File: src/rtl/uart_pkg.sv
// Shared types and helpers for the UART transmit path.
package uart_pkg;

   localparam logic [1:0] PARITY_NONE = 2'd0;
   localparam logic [1:0] PARITY_EVEN = 2'd1;
   localparam logic [1:0] PARITY_ODD  = 2'd2;

   typedef enum logic [2:0] {
      ST_IDLE,
      ST_ARMED,
      ST_START,
      ST_DATA,
      ST_PAR,
      ST_STOP
   } uart_tx_state_t;

   // Zero-extension of narrower words is harmless: extra zeros do not change the XOR.
   function automatic logic parity_bit(input logic [8:0] d, input logic [1:0] mode);
      return (^d) ^ (mode == PARITY_ODD);
   endfunction

endpackage

File: src/rtl/register.sv
// Enabled register with synchronous active-low clear.
module register #(
   parameter int W = 1
) (
   input  logic         clk,
   input  logic         rst,
   input  logic         en,
   input  logic [W-1:0] d,
   output logic [W-1:0] q
);

   always_ff @(posedge clk) begin
      if (!rst)
         q <= '0;
      else if (en)
         q <= d;
   end

endmodule

File: src/rtl/shift_register_piso.sv
// Parallel-in serial-out right shifter; exposes the current and following LSB.
module shift_register_piso #(
   parameter int N = 8
) (
   input  logic         clk,
   input  logic         rst,
   input  logic         load,
   input  logic         shift,
   input  logic [N-1:0] d,
   output logic         lsb,
   output logic         lsb_next
);

   logic [N-1:0] q;

   always_ff @(posedge clk) begin
      if (!rst)
         q <= '0;
      else if (load)
         q <= d;
      else if (shift)
         q <= {1'b0, q[N-1:1]};
   end

   assign lsb      = q[0];
   assign lsb_next = q[1];

endmodule

File: src/rtl/uart_tx_serializer.sv
// Tick-paced asynchronous serial transmitter: start, LSB-first data, optional parity, stop bits.
module uart_tx_serializer
   import uart_pkg::*;
#(
   parameter int         DATA_BITS = 8,
   parameter int         STOP_BITS = 1,
   parameter logic [1:0] PARITY    = PARITY_NONE
) (
   input  logic                 clk,
   input  logic                 rst,
   input  logic                 tick,
   input  logic [DATA_BITS-1:0] data,
   input  logic                 valid,
   output logic                 ready,
   output logic                 tx,
   output logic                 busy,
   output logic                 done
);

   localparam int BW = $clog2(DATA_BITS);

   uart_tx_state_t state, state_nx;
   logic           tx_q, tx_nx, done_q, done_nx, par_q;
   logic           load, shift, bit_clr, bit_inc, stop_clr, stop_inc;
   logic           sr_lsb, sr_next;
   logic [BW-1:0]  bit_cnt;
   logic           stop_cnt;
   logic           last_bit, last_stop, accept;

   shift_register_piso #(.N(DATA_BITS)) u_sr (
      .clk      (clk),
      .rst      (rst),
      .load     (load),
      .shift    (shift),
      .d        (data),
      .lsb      (sr_lsb),
      .lsb_next (sr_next)
   );

   register #(.W(BW)) u_bit_cnt (
      .clk (clk),
      .rst (rst),
      .en  (bit_clr | bit_inc),
      .d   (bit_clr ? '0 : bit_cnt + BW'(1)),
      .q   (bit_cnt)
   );

   register #(.W(1)) u_stop_cnt (
      .clk (clk),
      .rst (rst),
      .en  (stop_clr | stop_inc),
      .d   (stop_clr ? 1'b0 : ~stop_cnt),
      .q   (stop_cnt)
   );

   assign last_bit  = (bit_cnt == BW'(DATA_BITS - 1));
   assign last_stop = (stop_cnt == 1'(STOP_BITS - 1));
   // Ready opens on the final stop tick too, so a waiting word chains with no idle gap.
   assign ready     = rst & ((state == ST_IDLE) | ((state == ST_STOP) & last_stop & tick));
   assign accept    = valid & ready;
   assign busy      = (state != ST_IDLE);
   assign tx        = tx_q;
   assign done      = done_q;

   always_ff @(posedge clk) begin
      if (!rst) begin
         state  <= ST_IDLE;
         tx_q   <= 1'b1;
         done_q <= 1'b0;
         par_q  <= 1'b0;
      end else begin
         state  <= state_nx;
         tx_q   <= tx_nx;
         done_q <= done_nx;
         if (load)
            par_q <= parity_bit(9'(data), PARITY);
      end
   end

   always_comb begin
      state_nx = state;
      tx_nx    = tx_q;
      done_nx  = 1'b0;
      load     = 1'b0;
      shift    = 1'b0;
      bit_clr  = 1'b0;
      bit_inc  = 1'b0;
      stop_clr = 1'b0;
      stop_inc = 1'b0;
      case (state)
         ST_IDLE: if (accept) begin
            load     = 1'b1;
            state_nx = ST_ARMED;
         end
         ST_ARMED: if (tick) begin
            tx_nx    = 1'b0;
            state_nx = ST_START;
         end
         ST_START: if (tick) begin
            tx_nx    = sr_lsb;
            bit_clr  = 1'b1;
            state_nx = ST_DATA;
         end
         ST_DATA: if (tick) begin
            if (last_bit) begin
               stop_clr = 1'b1;
               if (PARITY != PARITY_NONE) begin
                  tx_nx    = par_q;
                  state_nx = ST_PAR;
               end else begin
                  tx_nx    = 1'b1;
                  state_nx = ST_STOP;
               end
            end else begin
               shift   = 1'b1;
               bit_inc = 1'b1;
               tx_nx   = sr_next;
            end
         end
         ST_PAR: if (tick) begin
            tx_nx    = 1'b1;
            stop_clr = 1'b1;
            state_nx = ST_STOP;
         end
         ST_STOP: if (tick) begin
            if (last_stop) begin
               done_nx = 1'b1;
               if (accept) begin
                  load     = 1'b1;
                  tx_nx    = 1'b0;
                  state_nx = ST_START;
               end else begin
                  state_nx = ST_IDLE;
               end
            end else begin
               stop_inc = 1'b1;
            end
         end
         default: state_nx = ST_IDLE;
      endcase
   end

endmodule

File: config.mk
export PLATFORM = asap7
export DESIGN_NAME = uart_tx_serializer
export DESIGN_NICKNAME = d
export VERILOG_FILES = /design/src/rtl/uart_pkg.sv /design/src/rtl/register.sv /design/src/rtl/shift_register_piso.sv /design/src/rtl/uart_tx_serializer.sv
export SDC_FILE = /design/constraint.sdc
export NUM_CORES = 1
export LEC_CHECK = 0
export ABC_AREA = 0
export BUFFER_PORTS_ARGS = -buffer_cell BUFx2_ASAP7_75t_R
export CORE_ASPECT_RATIO = 0.75
export CORE_MARGIN = 1.2
export CORE_UTILIZATION = 40
export CORNER = TC
export DETAILED_ROUTE_END_ITERATION = 10
export GPL_ROUTABILITY_DRIVEN = 0
export PLACE_DENSITY = 0.69
export SYNTH_ARGS = -nofsm -noshare
export SYNTH_HDL_FRONTEND = slang
export SYNTH_HIERARCHICAL = 1
export SYNTH_MINIMUM_KEEP_SIZE = 0
export SYNTH_SLANG_ARGS = --single-unit
File: constraint.sdc
# times in ps, capacitances in fF
create_clock -name clk -period 535 [get_ports clk]
set_input_delay 26.75 -clock clk [delete_from_list [all_inputs] [get_ports clk]]
set_output_delay 26.75 -clock clk [all_outputs]
set_load 0.5 [all_outputs]
Yosys cells after proc, flatten, opt, wreduce, memory -nomap -nowiden. Cells that the tools add are included.

Flip-flop bits (word level): 17.

Reductions and logical operators: 7. Add/sub/neg operators: 1. Eq/ne operators: 15. Bitwise operators: 8. Muxes and demuxes: 39.

Operators by type and width (count): $mux 3 (9); $mux 1 (23); $ne 2x2->1 const B (9); $pmux 3 s6 (1); $mux 8 (2); $reduce_and 8->1 (2); $eq 3x3->1 const B (3); $eq 3x2->1 const B (2); $pmux 1 s5 (1); $reduce_bool 5->1 (1); $and 1x1->1 (4); $pmux 1 s2 (2); $add 3x1->3 const B (1); $eq 3x1->1 const B (1); $logic_not 3->1 (1); $or 1x1->1 (3); $reduce_and 3->1 (1); $reduce_bool 3->1 (1); $mux 2 (1); $reduce_bool 2->1 (1); $not 1->1 (1).

Logic depth before layout (Yosys ltp). Gate-level depths: netlist (run 1).

Depth after elaboration: 11. Depth in mapped cells: 8. Gate-level depth less buffers: 7.

Cells and area by module. Netlist (run 1), hierarchy kept.

By module, submodules not included: uart_tx_serializer (times used 1, cells an instance 70, area each 8.267 um2); shift_register_piso (times used 1, cells an instance 51, area each 6.255 um2); register (u_bit_cnt) (times used 1, cells an instance 15, area each 1.837 um2); register (u_stop_cnt) (times used 1, cells an instance 5, area each 0.671 um2).

Worst setup path before layout (run 1). OpenSTA, ideal clock, no wires.

Path type: reg-to-reg. Start point: register state[0]. End point: register state[0]. Required time: 514.9 ps. Stages on the path, launching flop included: 7. Data arrival time: 251.5 ps. Path slack: 263.4 ps. Library setup time: 20.1 ps. Cell sequence: DFFHQNx1 -> BUFx12f -> AND2x4 -> AO33x2 -> OR5x1 -> OA211x2 -> NOR2x2.

Cells in the longest elaborated chain, start to end: 8. Elaborated cells on any way between the ends: 21.

Ends and longest elaborated chain: from (decl) (line uart_tx_serializer.sv:22) `uart_tx_state_t state, state_nx;`; from (signal assigned) (line uart_tx_serializer.sv:72) `state <= state_nx;`; $eq 3x3->1 (line uart_tx_serializer.sv:59, uart_tx_serializer.sv:90); $and 1x1->1 (2 in series) (line uart_tx_serializer.sv:59) `assign ready = rst & ((state == ST_IDLE) | ((state == ST_STOP) & last_stop & tick));`; $or 1x1->1 (line uart_tx_serializer.sv:59); $and 1x1->1 (line uart_tx_serializer.sv:59); $and 1x1->1 (line uart_tx_serializer.sv:60) `assign accept = valid & ready;`; $ne 2x2->1 (no line); $reduce_and 8->1 (no line).

Several ways; a longest one is shown, not always the timed one. A chain may end at the register's enable or synchronous reset.

Worst setup path in the final report (run 1).
Start point: register state[2]. End point: register u_sr.q[3].

Cells in the longest elaborated chain, start to end: 11. Elaborated cells on any way between the ends: 15.

Ends and longest elaborated chain: $eq 3x3->1 (line uart_tx_serializer.sv:59, uart_tx_serializer.sv:90); $and 1x1->1 (2 in series) (line uart_tx_serializer.sv:59); $or 1x1->1 (line uart_tx_serializer.sv:59); $and 1x1->1 (line uart_tx_serializer.sv:59); $and 1x1->1 (line uart_tx_serializer.sv:60); $mux 1 (line uart_tx_serializer.sv:91, uart_tx_serializer.sv:128); $mux 1 (line uart_tx_serializer.sv:126) `if (last_stop) begin`; $mux 1 (line uart_tx_serializer.sv:125) `ST_STOP: if (tick) begin`; $pmux 1 s2 * (line uart_tx_serializer.sv:90) `case (state)`; via load (line uart_tx_serializer.sv:24) `logic load, shift, bit_clr, bit_inc, stop_clr, stop_inc;`; $mux 8 / $reduce_bool 2->1 (equally long branches); to (signal assigned) (line shift_register_piso.sv:22) `q <= {1'b0, q[N-1:1]};`; to (decl) (line shift_register_piso.sv:14) `logic [N-1:0] q;`.

The timed path passes the listed nets; every way through them passes the cells marked *.

==> results of run 1 <==
## power by group through the flow
stage	sequential (mW)	clock [mW]	combinational, mW
after CTS	0.0545	0.0197	0.0560
after floorplan	0.0517	0	0.0580
after global placement	0.0561	0	0.0553
after global routing	0.0552	0.0211	0.0590
final	0.0545	0.0190	0.0557
after detailed placement	0.0562	0	0.0557
## how the worst max path moves through the flow
stage                                startpoint                     endpoint  slack, ps  depth (start not counted)
final                     state[2]$_SDFFE_PN0P_       u_sr/q[3]$_SDFFE_PN0P_        206                          6
after global routing      state[2]$_SDFFE_PN0P_       u_sr/q[3]$_SDFFE_PN0P_        191                          6
after CTS                 state[2]$_SDFFE_PN0P_       u_sr/q[3]$_SDFFE_PN0P_        208                          6
after detailed placement  state[1]$_SDFFE_PN0P_  u_bit_cnt/q[0]$_SDFFE_PN0P_        208                          5
after global placement    state[1]$_SDFFE_PN0P_  u_bit_cnt/q[0]$_SDFFE_PN0P_        213                          5
after floorplan           state[0]$_SDFFE_PN0P_        state[0]$_SDFFE_PN0P_        263                          6
## worst min-delay path: stages
cell and delay, ps:
BUFx2 15, AND3x1 14, AO21x1 18
## per-layer routing
layer | track usage | routed length (microns) | vias to the layer above
M1 | - | - | 500
M2 | 0.0995 | 108 | 606
M3 | 0.0819 | 127 | 60
M4 | 0.0202 | 22 | 16
M5 | 0.0188 | 16 | 0
M6 | 0 | 0 | 0
M7 | 0 | 0 | -
## layout make-up
class                      count  area [sq um]
clock buffer                   4         0.292
fill                         202          21.8
inverter                      18         0.787
multi-input combinational     98          10.2
sequential                    17          4.96
tap                           40          1.17
timing repair buffer          15          1.09
## flip-flops by register name, summed over array words and instances, names as in the netlist
register and cells:
done 1, u_bit_cnt/q 3, u_sr/q 8, tx 1, u_stop_cnt/q 1, state 3
## cells by family (layout without fill, tap and decap cells)
| kind of cell | Yosys count | count (layout) |
|---|---|---|
| flops | 17 | 17 |
| compound gates | 33 | 33 |
| buf+inv | 26 | 37 |
| simple gates | 63 | 63 |
| xor+xnor | 2 | 2 |
## cells in the final DEF, fill, tap and decap left out, types with 2 or more instances in the layout
| master | count |
|---|---|
| BUFx2 | 19 |
| INVx1 | 18 |
| NOR2x1 | 17 |
| DFFHQNx1 | 17 |
| OA21x2 | 10 |
| AND2x2 | 9 |
| NAND2x1 | 9 |
| OA211x2 | 8 |
| AND3x1 | 7 |
| AO21x1 | 6 |
| AND4x1 | 3 |
| OR3x1 | 3 |
| AO21x2 | 3 |
| AND2x4 | 2 |
| XNOR2x2 | 2 |
| NAND3x1 | 2 |
| NOR2x2 | 2 |
| OR2x2 | 2 |
| AND5x1 | 2 |
| OR4x1 | 2 |
==> impl_results.md, run 1 <==
* DP Area at 18.2 sq um
* Largest delay share family, worst path: compound AO/OA/AOI/OAI gates
* Clock-pin slew on the worst setup and hold paths at 29 ps
* Max_slew headroom at 0.594
* Most common cell on crit path: INVx1
* Hold Slack at 11.2 ps
* Endpoints failing hold at 0
* Post-synthesis compound-gate area fraction at 0.217
* Final worst slack at just over 200 ps
* FF-to-FF Start: state[2]$_SDFFE_PN0P_
* Switching Fraction at 0.363
* Die X at 9.93 microns
* Place WS at 208 ps
* Overall power at 0.129 mW
* Mapped cell area at 17.0 sq um
* Sequential power share at 0.422
* Worst Skew at 3.25 ps
* Post-synth top area cell: DFFHQNx1
* Crit path max fanout at 13
* Vias in the first global route at 1133
* Post-synth top cells: 18 x INVx1, 17 x DFFHQNx1, 17 x NOR2x1, 10 x OA21x2
* Placed insts at 188
* Row count at 20
* Critical Path Slowest Stage Cell: DFFHQNx1
* Setup slack on the worst flop-to-flop path at 206 ps
* Count of state elements after synthesis at 17
* Power per cell area at between 6000 and 7000 mW/mm^2
* Synth Flop Type: DFFHQNx1
* Cells along the critical path: INVx1, AO31x2, AND4x2, INVx1, OA211x2, OA21x2
* Vias at about 1200
* Later-pin clock latency in the skew report at 45 ps
* Most common cell in the synthesized netlist: INVx1
* Internal power at 0.0823 mW
* Tcrit/Tclk final at 0.615
* Hold Crit Endpoint: u_sr/q[6]$_SDFFE_PN0P_
* Synth area leaders: DFFHQNx1 29%, NOR2x1 8.7%, OA21x2 6.0%
* Layout Cell Area excl Fill at 18.5 sq um
* TritonRoute pass-1 iters at 2
* Post-layout util at 0.459
* CP Class: flip-flop to flip-flop
* Share of layout cells above drive strength 1 at 0.395
* Ports at 16
* Post-route ant nets at 0
* RSZ-0062 raised after global routing: false
* Simple-Gate Fraction of Synth Area at 0.361
* CTS tree: done
* Gate power share at 0.431
* Post-CTS Hold Buffers at 0
* Startpoint Class: flip-flop
* Initial DRC Count at 15
* CTS max path bufs at 2
* Hpwl dp at 213 microns
* H-tree levels at 1
* Slowest stage delay, CP at between 90 and 100 ps
* Psw at 0.0469 mW
* Largest family of logic cells by synthesized area: simple AND/OR/NAND/NOR gates
* Grt ovf at 0
* Max VDD drop at 1410 uV
* WP buf/inv at 2
* Worst slew pin tran at approximately 130 ps
* Die area at 80.0 sq um
* Via density at around 6.2
* # setup viols final at 0
* DRC viols at 0
* Fraction of the mapped netlist area in adder cells at 0
* Worst r2r path cells at 6
* Worst reg2reg path endpoint: u_sr/q[3]$_SDFFE_PN0P_
* Largest net degree at the start of global routing at 23
* Hold path start: data[6]
* Period minus WS final at between 300 and 400 ps
* P&R area growth vs syn at 8.39%
* Final layout net count at 165
* Count of final max-slew check failures at 0
* Critical Path RT at 578 ps
* Syn avg cell area at 0.121 sq um
* PostCTS Resize Cnt at 0
* XOR/XNOR share of the synthesized area at 0.0188
* Post-Layout Cell Count at 192
* Chip height at 8.05 microns
* Num CTS Buffers at 3
* Syn nets at ~150
* CP Capture Type: flip-flop
* Yosys warnings at 35
* CTS root buffer: BUFx2
* TNS Setup at 0 ps
* Sequential area share after synthesis at 0.291
* Final wirelength at 273 microns
* P_leak at 16.8 nW
* Core Footprint at 40.2 sq um
* Clock Power Share at 0.147
* Status: completed
* Setup bufs post-CTS at 0
* Asr flop ratio synth at 0
* Synth cell types at 32
* First-pass GRT wire length at 473 microns
* Yosys top cell area share at 0.291
* Max_cap viols at 0
* CTS Sinks at 17
* Synthesized instance count at 141
* Worst hold path type: input pin to flip-flop
* Hold depth at 3
* Initial Utilization at 0.423
* WL/cell at 1.42 microns
* Antenna Cells at 0
* Port-buffer cells at 15
* Max Clk Rate at 3.04 GHz
* Gr usage total at 0.0449
* WP data arrival at 372 ps
Note: power is estimated with default switching activity, not from simulation.
==> run 2, diff against run 1 <==
- ABC_AREA: 0 -> 1
- clock period: 535 -> 330 ps (I/O delays scaled with it)
==> impl_results.md, run 2 <==
* Max Clk Rate at 3.47 GHz
* WP buf/inv at 1
* Initial Utilization at 0.417
* Gate power share at 0.561
* Syn nets at roughly 180
* Asr flop ratio synth at 0
* Ports at 16
* Post-synthesis compound-gate area fraction at 0.220
* Hold depth at 3
* PostCTS Resize Cnt at 0
* Sequential area share after synthesis at 0.247
* Mapped cell area at roughly 20 sq um
* CP Class: flip-flop to flip-flop
* Switching Fraction at 0.457
* FF-to-FF Start: state[0]$_SDFFE_PN0P_
* Antenna Cells at 0
* Startpoint Class: flip-flop
* GRT M4 Usage at 0.0157
* Psw at 0.127 mW
* Count of final max-slew check failures at 0
* Internal power at 0.151 mW
* Cells along the critical path: OR3x1, NOR2x2, AND2x2, NOR2x2, INVx3, OAI21x1, AOI21x1
* Chip height at 8.53 microns
* Max_cap viols at 0
* Critical Path RT at about 360 ps
* Worst reg2reg path endpoint: u_sr/q[4]$_SDFFE_PN0P_
* Max VDD drop at 2960 uV
* Most common cell in the synthesized netlist: INVx1
* Core Footprint at around 48 sq um
* Worst hold path type: input pin to flip-flop
* Synth area leaders: DFFHQNx1 25%, OAI21x1 11%, NOR2x2 9.4%
* Post-route ant nets at 0
* Post-synth top cells: 26 x INVx1, 19 x OAI21x1, 17 x DFFHQNx1, 17 x NAND2x1, 14 x NOR2x1
* Status: completed
* Syn avg cell area at 0.119 sq um
* Overall power at approximately 0.28 mW
* Vias at 1260
* Hpwl dp at 256 microns
* P_leak at between 15 and 20 nW
* Crit path max fanout at 7
* # setup viols final at 0
* Later-pin clock latency in the skew report at 45 ps
* Endpoints failing hold at 0
* Commonest non-fill, non-tap cells in the layout: 26 x INVx1, 20 x BUFx2, 19 x OAI21x1, 17 x NAND2x1, 17 x DFFHQNx1
* Largest delay share family, worst path: simple AND/OR/NAND/NOR gates
* Worst Skew at 3.63 ps
* TritonRoute pass-1 iters at 3
* Gr busiest metal: M2
* Count of state elements after synthesis at 17
* Die X at 10.6 microns
* First-pass GRT wire length at 531 microns
* Gr usage total at 0.0457
* Leading registers by flop count: u_sr/q: 8 flops, state: 3 flops, u_bit_cnt/q: 3 flops
* Fraction of the mapped netlist area in adder cells at 0
* Final layout net count at 202
* Max_slew headroom at 0.700
* Critical Path Slowest Stage Cell: DFFHQNx1
* CTS Sinks at 17
* Hold Crit Endpoint: u_stop_cnt/q$_SDFFE_PN0P_
* Yosys top cell area share at 0.247
* Period minus WS final at 288 ps
* Largest Register: u_sr/q
* TNS Setup at 0 ps
* DRC viols at 0
* Yosys warnings at 35
* Worst r2r path cells at 7
* Grt ovf at 0
* Tcrit/Tclk final at 0.874
* Post-synth top area cell: DFFHQNx1
* H-tree levels at 1
* Hold path start: rst
* Most common cell on crit path: NOR2x2
* Slowest stage delay, CP at just over 80 ps
* Synth Flop Type: DFFHQNx1
* Final wirelength at 300 microns
* M2 track demand over resource at 0.117
* CTS root buffer: BUFx2
* Worst slew pin tran at approximately 96 ps
* Synthesized instance count at roughly 170
* Setup slack on the worst flop-to-flop path at 42 ps
* Commonest non-fill, non-tap cell in the layout: INVx1
* Post-CTS Hold Buffers at 1
* Synth cell types at 26
* Num CTS Buffers at 3
* Share of layout cells above drive strength 1 at 0.333
* Largest net degree at the start of global routing at 14
* Largest family of logic cells by synthesized area: simple AND/OR/NAND/NOR gates
* Simple-Gate Fraction of Synth Area at 0.387
* CP Capture Type: flip-flop
* Vias in the first global route at ~1300
* P&R area growth vs syn at 11.3%
* Sequential power share at 0.325
* WP data arrival at 319 ps
* XOR/XNOR share of the synthesized area at 0.00799
* Die area at between 90 and 100 sq um
* Clock-pin slew on the worst setup and hold paths at 31 ps
* RSZ-0062 raised after global routing: false
* Clock Power Share at 0.114
* CTS max path bufs at 2
* Port-buffer cells at 15
* Via density at 5.41
* M3 usage at 0.0808
* Initial DRC Count at 4
* CTS tree: done
* Setup bufs post-CTS at 0
* Power per cell area at 12400 mW/mm^2
* WL/cell at around 1.3 microns
* Max reg flops at 8
* Row count at 22
run 2: metal layers:
layer | vias up | wire length (microns)
M7 | - | 0
M3 | 46 | 129
M5 | 0 | 6
M4 | 11 | 22
M2 | 644 | 142
M6 | 0 | 0
M1 | 559 | -
run 2: how the worst max path moves through the flow:
stage	from	end	slack, ps	depth (start not counted)
after floorplan	state[0]$_SDFFE_PN0P_	u_sr/q[2]$_SDFFE_PN0P_	59	9
after global placement	state[0]$_SDFFE_PN0P_	u_stop_cnt/q$_SDFFE_PN0P_	46	9
final	state[0]$_SDFFE_PN0P_	u_sr/q[4]$_SDFFE_PN0P_	42	7
after detailed placement	state[0]$_SDFFE_PN0P_	u_sr/q[4]$_SDFFE_PN0P_	47	7
after global routing	state[0]$_SDFFE_PN0P_	u_sr/q[0]$_SDFFE_PN0P_	30	7
after CTS	state[0]$_SDFFE_PN0P_	u_sr/q[4]$_SDFFE_PN0P_	40	7
run 2: area by class of cell:
class	count	area [sq um]
repair buffers	20	1.52
clock buffers	4	0.292
fillers	260	25.8
inverters	37	1.95
flip-flops and latches	17	4.96
well taps	44	1.28
multi-input cells	111	12.3
run 2: power by group through the flow:
stage | combinational (mW) | sequential (mW) | clock [mW]
2_1_floorplan | 0.148 | 0.0898 | 0
3_3_place_gp | 0.156 | 0.0933 | 0
3_5_place_dp | 0.156 | 0.0933 | 0
4_1_cts | 0.157 | 0.0903 | 0.0330
5_1_grt | 0.165 | 0.0911 | 0.0342
6_report | 0.156 | 0.0903 | 0.0317
run 2: through the flow:
step	cells	setup slack [ps]	cell area [sq um]	hold slack (ps)	util
2_1_floorplan	169	59.4	20.1	17.4	-
3_3_place_gp	228	46.5	22.0	42.7	0.457
3_5_place_dp	228	46.5	22.0	42.8	0.457
4_1_cts	233	40.0	22.3	3.32	0.464
5_1_grt	233	29.7	22.3	5.04	0.464
6_report	233	41.6	22.3	3.18	0.464
run 2: kinds of logic after synthesis:
kind of cell           after synthesis
flip-flops                          17
buffers and inverters               41
AO/OA/AOI/OAI                       39
XOR/XNOR                             1
AND/OR/NAND/NOR                     71
run 2: worst reg2reg max path, stage by stage, from the launching register on:
cell and delay, ps:
DFFHQNx1 83, OR3x1 52, NOR2x2 28, AND2x2 40, NOR2x2 24, INVx3 20, OAI21x1 15, AOI21x1 13
==> run 3, diff against run 2 <==
- CORE_ASPECT_RATIO: 0.75 -> 0.9
==> impl_results.md, run 3 (synthesis gave the netlist of run 2 again) <==
* CP Capture Type: flip-flop
* # setup viols final at 0
* Num CTS Buffers at 3
* Die area at 90.0 sq um
* Multi-input gate area at between 10 and 15 sq um
* Final layout net count at 201
* Largest delay share family, worst path: flip-flops
* Ports at 16
* Tcrit/Tclk final at 0.870
* Later-pin clock latency in the skew report at 45 ps
* CTS root buffer: BUFx2
* RSZ-0062 raised after global routing: false
* DRC viols at 0
* Largest net degree at the start of global routing at 21
* Hold depth at 3
* Routed wire length on M3 at approximately 130 microns
* Power per cell area at 12700 mW/mm^2
* Max reg flops at 8
* Critical Path Slowest Stage Cell: DFFHQNx1
* Vias at 1268
* Hpwl dp at about 230 microns
* P_leak at 19.9 nW
* Final wirelength at 273 microns
* Commonest non-fill, non-tap cells in the layout: 26 x INVx1, 19 x OAI21x1, 19 x BUFx2, 17 x NAND2x1, 17 x DFFHQNx1
* TritonRoute pass-1 iters at 3
* P&R area growth vs syn at 12.4%
* CTS Sinks at 17
* Status: completed
* WP data arrival at 318 ps
* Initial Utilization at 0.418
* Chip height at a little over 9 microns
* Count of final max-slew check failures at 0
* Die X at 9.87 microns
* Post-layout util at 0.470
* Leading registers by flop count: u_sr/q: 8 flops, state: 3 flops, u_bit_cnt/q: 3 flops
* PostCTS Resize Cnt at 0
* M4 Wirelength at around 18 microns
* CTS max path bufs at 2
* First-pass GRT wire length at 477 microns
* CTS tree: done
* Max Clk Rate at 3.48 GHz
* Filler Cell Count at 250
* Cells along the critical path: INVx4, NAND2x2, NOR2x2, NAND2x1, AOI21x1, BUFx6f, NOR2x2, INVx3, OAI21x1, AOI21x1
* Initial DRC Count at 11
* Crit path max fanout at 20
* Worst r2r path cells at 10
* Endpoints failing hold at 0
* Critical Path RT at around 360 ps
* Worst Skew at 3.48 ps
* Max Used Layer: M5
* Largest Register: u_sr/q
* Wl on M2 at 121 microns
* Startpoint Class: flip-flop
* WL/cell at 1.16 microns
* Max_slew headroom at 0.697
* Sequential Area at 4.96 sq um
* CP Class: flip-flop to flip-flop
* Max_cap viols at 0
* Vias in the first global route at 1180
* Clock-pin slew on the worst setup and hold paths at 31 ps
* WP buf/inv at 3
* Worst slew pin tran at 97.1 ps
* Share of layout cells above drive strength 1 at 0.330
* Core Footprint at 47.9 sq um
* Commonest non-fill, non-tap cell in the layout: INVx1
* Worst hold path type: input pin to flip-flop
* Max VDD drop at ~2400 uV
* Port-buffer cells at 15
* WP depth at 10
* Grt ovf at 0
* Period minus WS final at 287 ps
* Post-route ant nets at 0
* H-tree levels at 1
* Via density at 5.37
* Slowest stage delay, CP at 82 ps
* Antenna Cells at 0
* TNS Setup at 0 ps
* Gr usage total at 0.0409
* Row count at 24
run 3: cell types whose count changed in the layout (fill, tap and decap cells not counted), sizes merged:
cell / before / now
BUF: 24 / 23
run 3: cell type report:
type	count	share of cell area
multi-input combinational	111	0.547
tap	48	0.0621
inverter	37	0.0866
sequential	17	0.220
timing repair buffer	19	0.0659
clock buffer	4	0.0187
run 3: final timing paths:
kind,start,to,slack (ps)
setup / recovery,state[0]$_SDFFE_PN0P_,u_sr/q[5]$_SDFFE_PN0P_,43
setup reg to reg,state[0]$_SDFFE_PN0P_,u_sr/q[5]$_SDFFE_PN0P_,43
hold / removal,rst,u_stop_cnt/q$_SDFFE_PN0P_,5
hold reg to reg,u_sr/q[6]$_SDFFE_PN0P_,u_sr/q[6]$_SDFFE_PN0P_,68
run 3: report_power, final:
group,internal [mW],total (mW),leakage [nW],switching [mW]
logic,0.0600,0.155,15.7,0.0951
clock network,0.0220,0.0416,0.512,0.0196
registers,0.0785,0.0893,3.75,0.0108
run 3: stage by stage:
step                      power [mW]  instances  hold WS, ps  instance area (sq um)  setup slack [ps]
after global placement         0.249        231         42.8                   22.1              49.7
final                          0.286        236         5.10                   22.6              42.9
after global routing           0.298        236         2.96                   22.6              28.8
after floorplan                0.237        169         17.4                   20.1              59.4
after detailed placement       0.248        231         42.3                   22.1              49.6
after CTS                      0.289        236         4.05                   22.6              44.4
run 3: layer usage:
layer / global-route usage / vias up
M1: - / 557
M2: 0.0960 / 652
M3: 0.0760 / 49
M4: 0.0165 / 10
M5: 0.00879 / 0
M6: 0 / 0
M7: 0 / -
run 3: repair_timing:
action	CTS	global route
hold buffers	1	0
setup buffers	0	0
endpoints found under the hold margin	1	0
run 3: worst register-to-register path: stages, from the launching register on:
cell and delay (ps):
DFFHQNx1 82, INVx4 23, NAND2x2 16, NOR2x2 14, NAND2x1 14, AOI21x1 16, BUFx6f 29, NOR2x2 32
INVx3 19, OAI21x1 15, AOI21x1 13
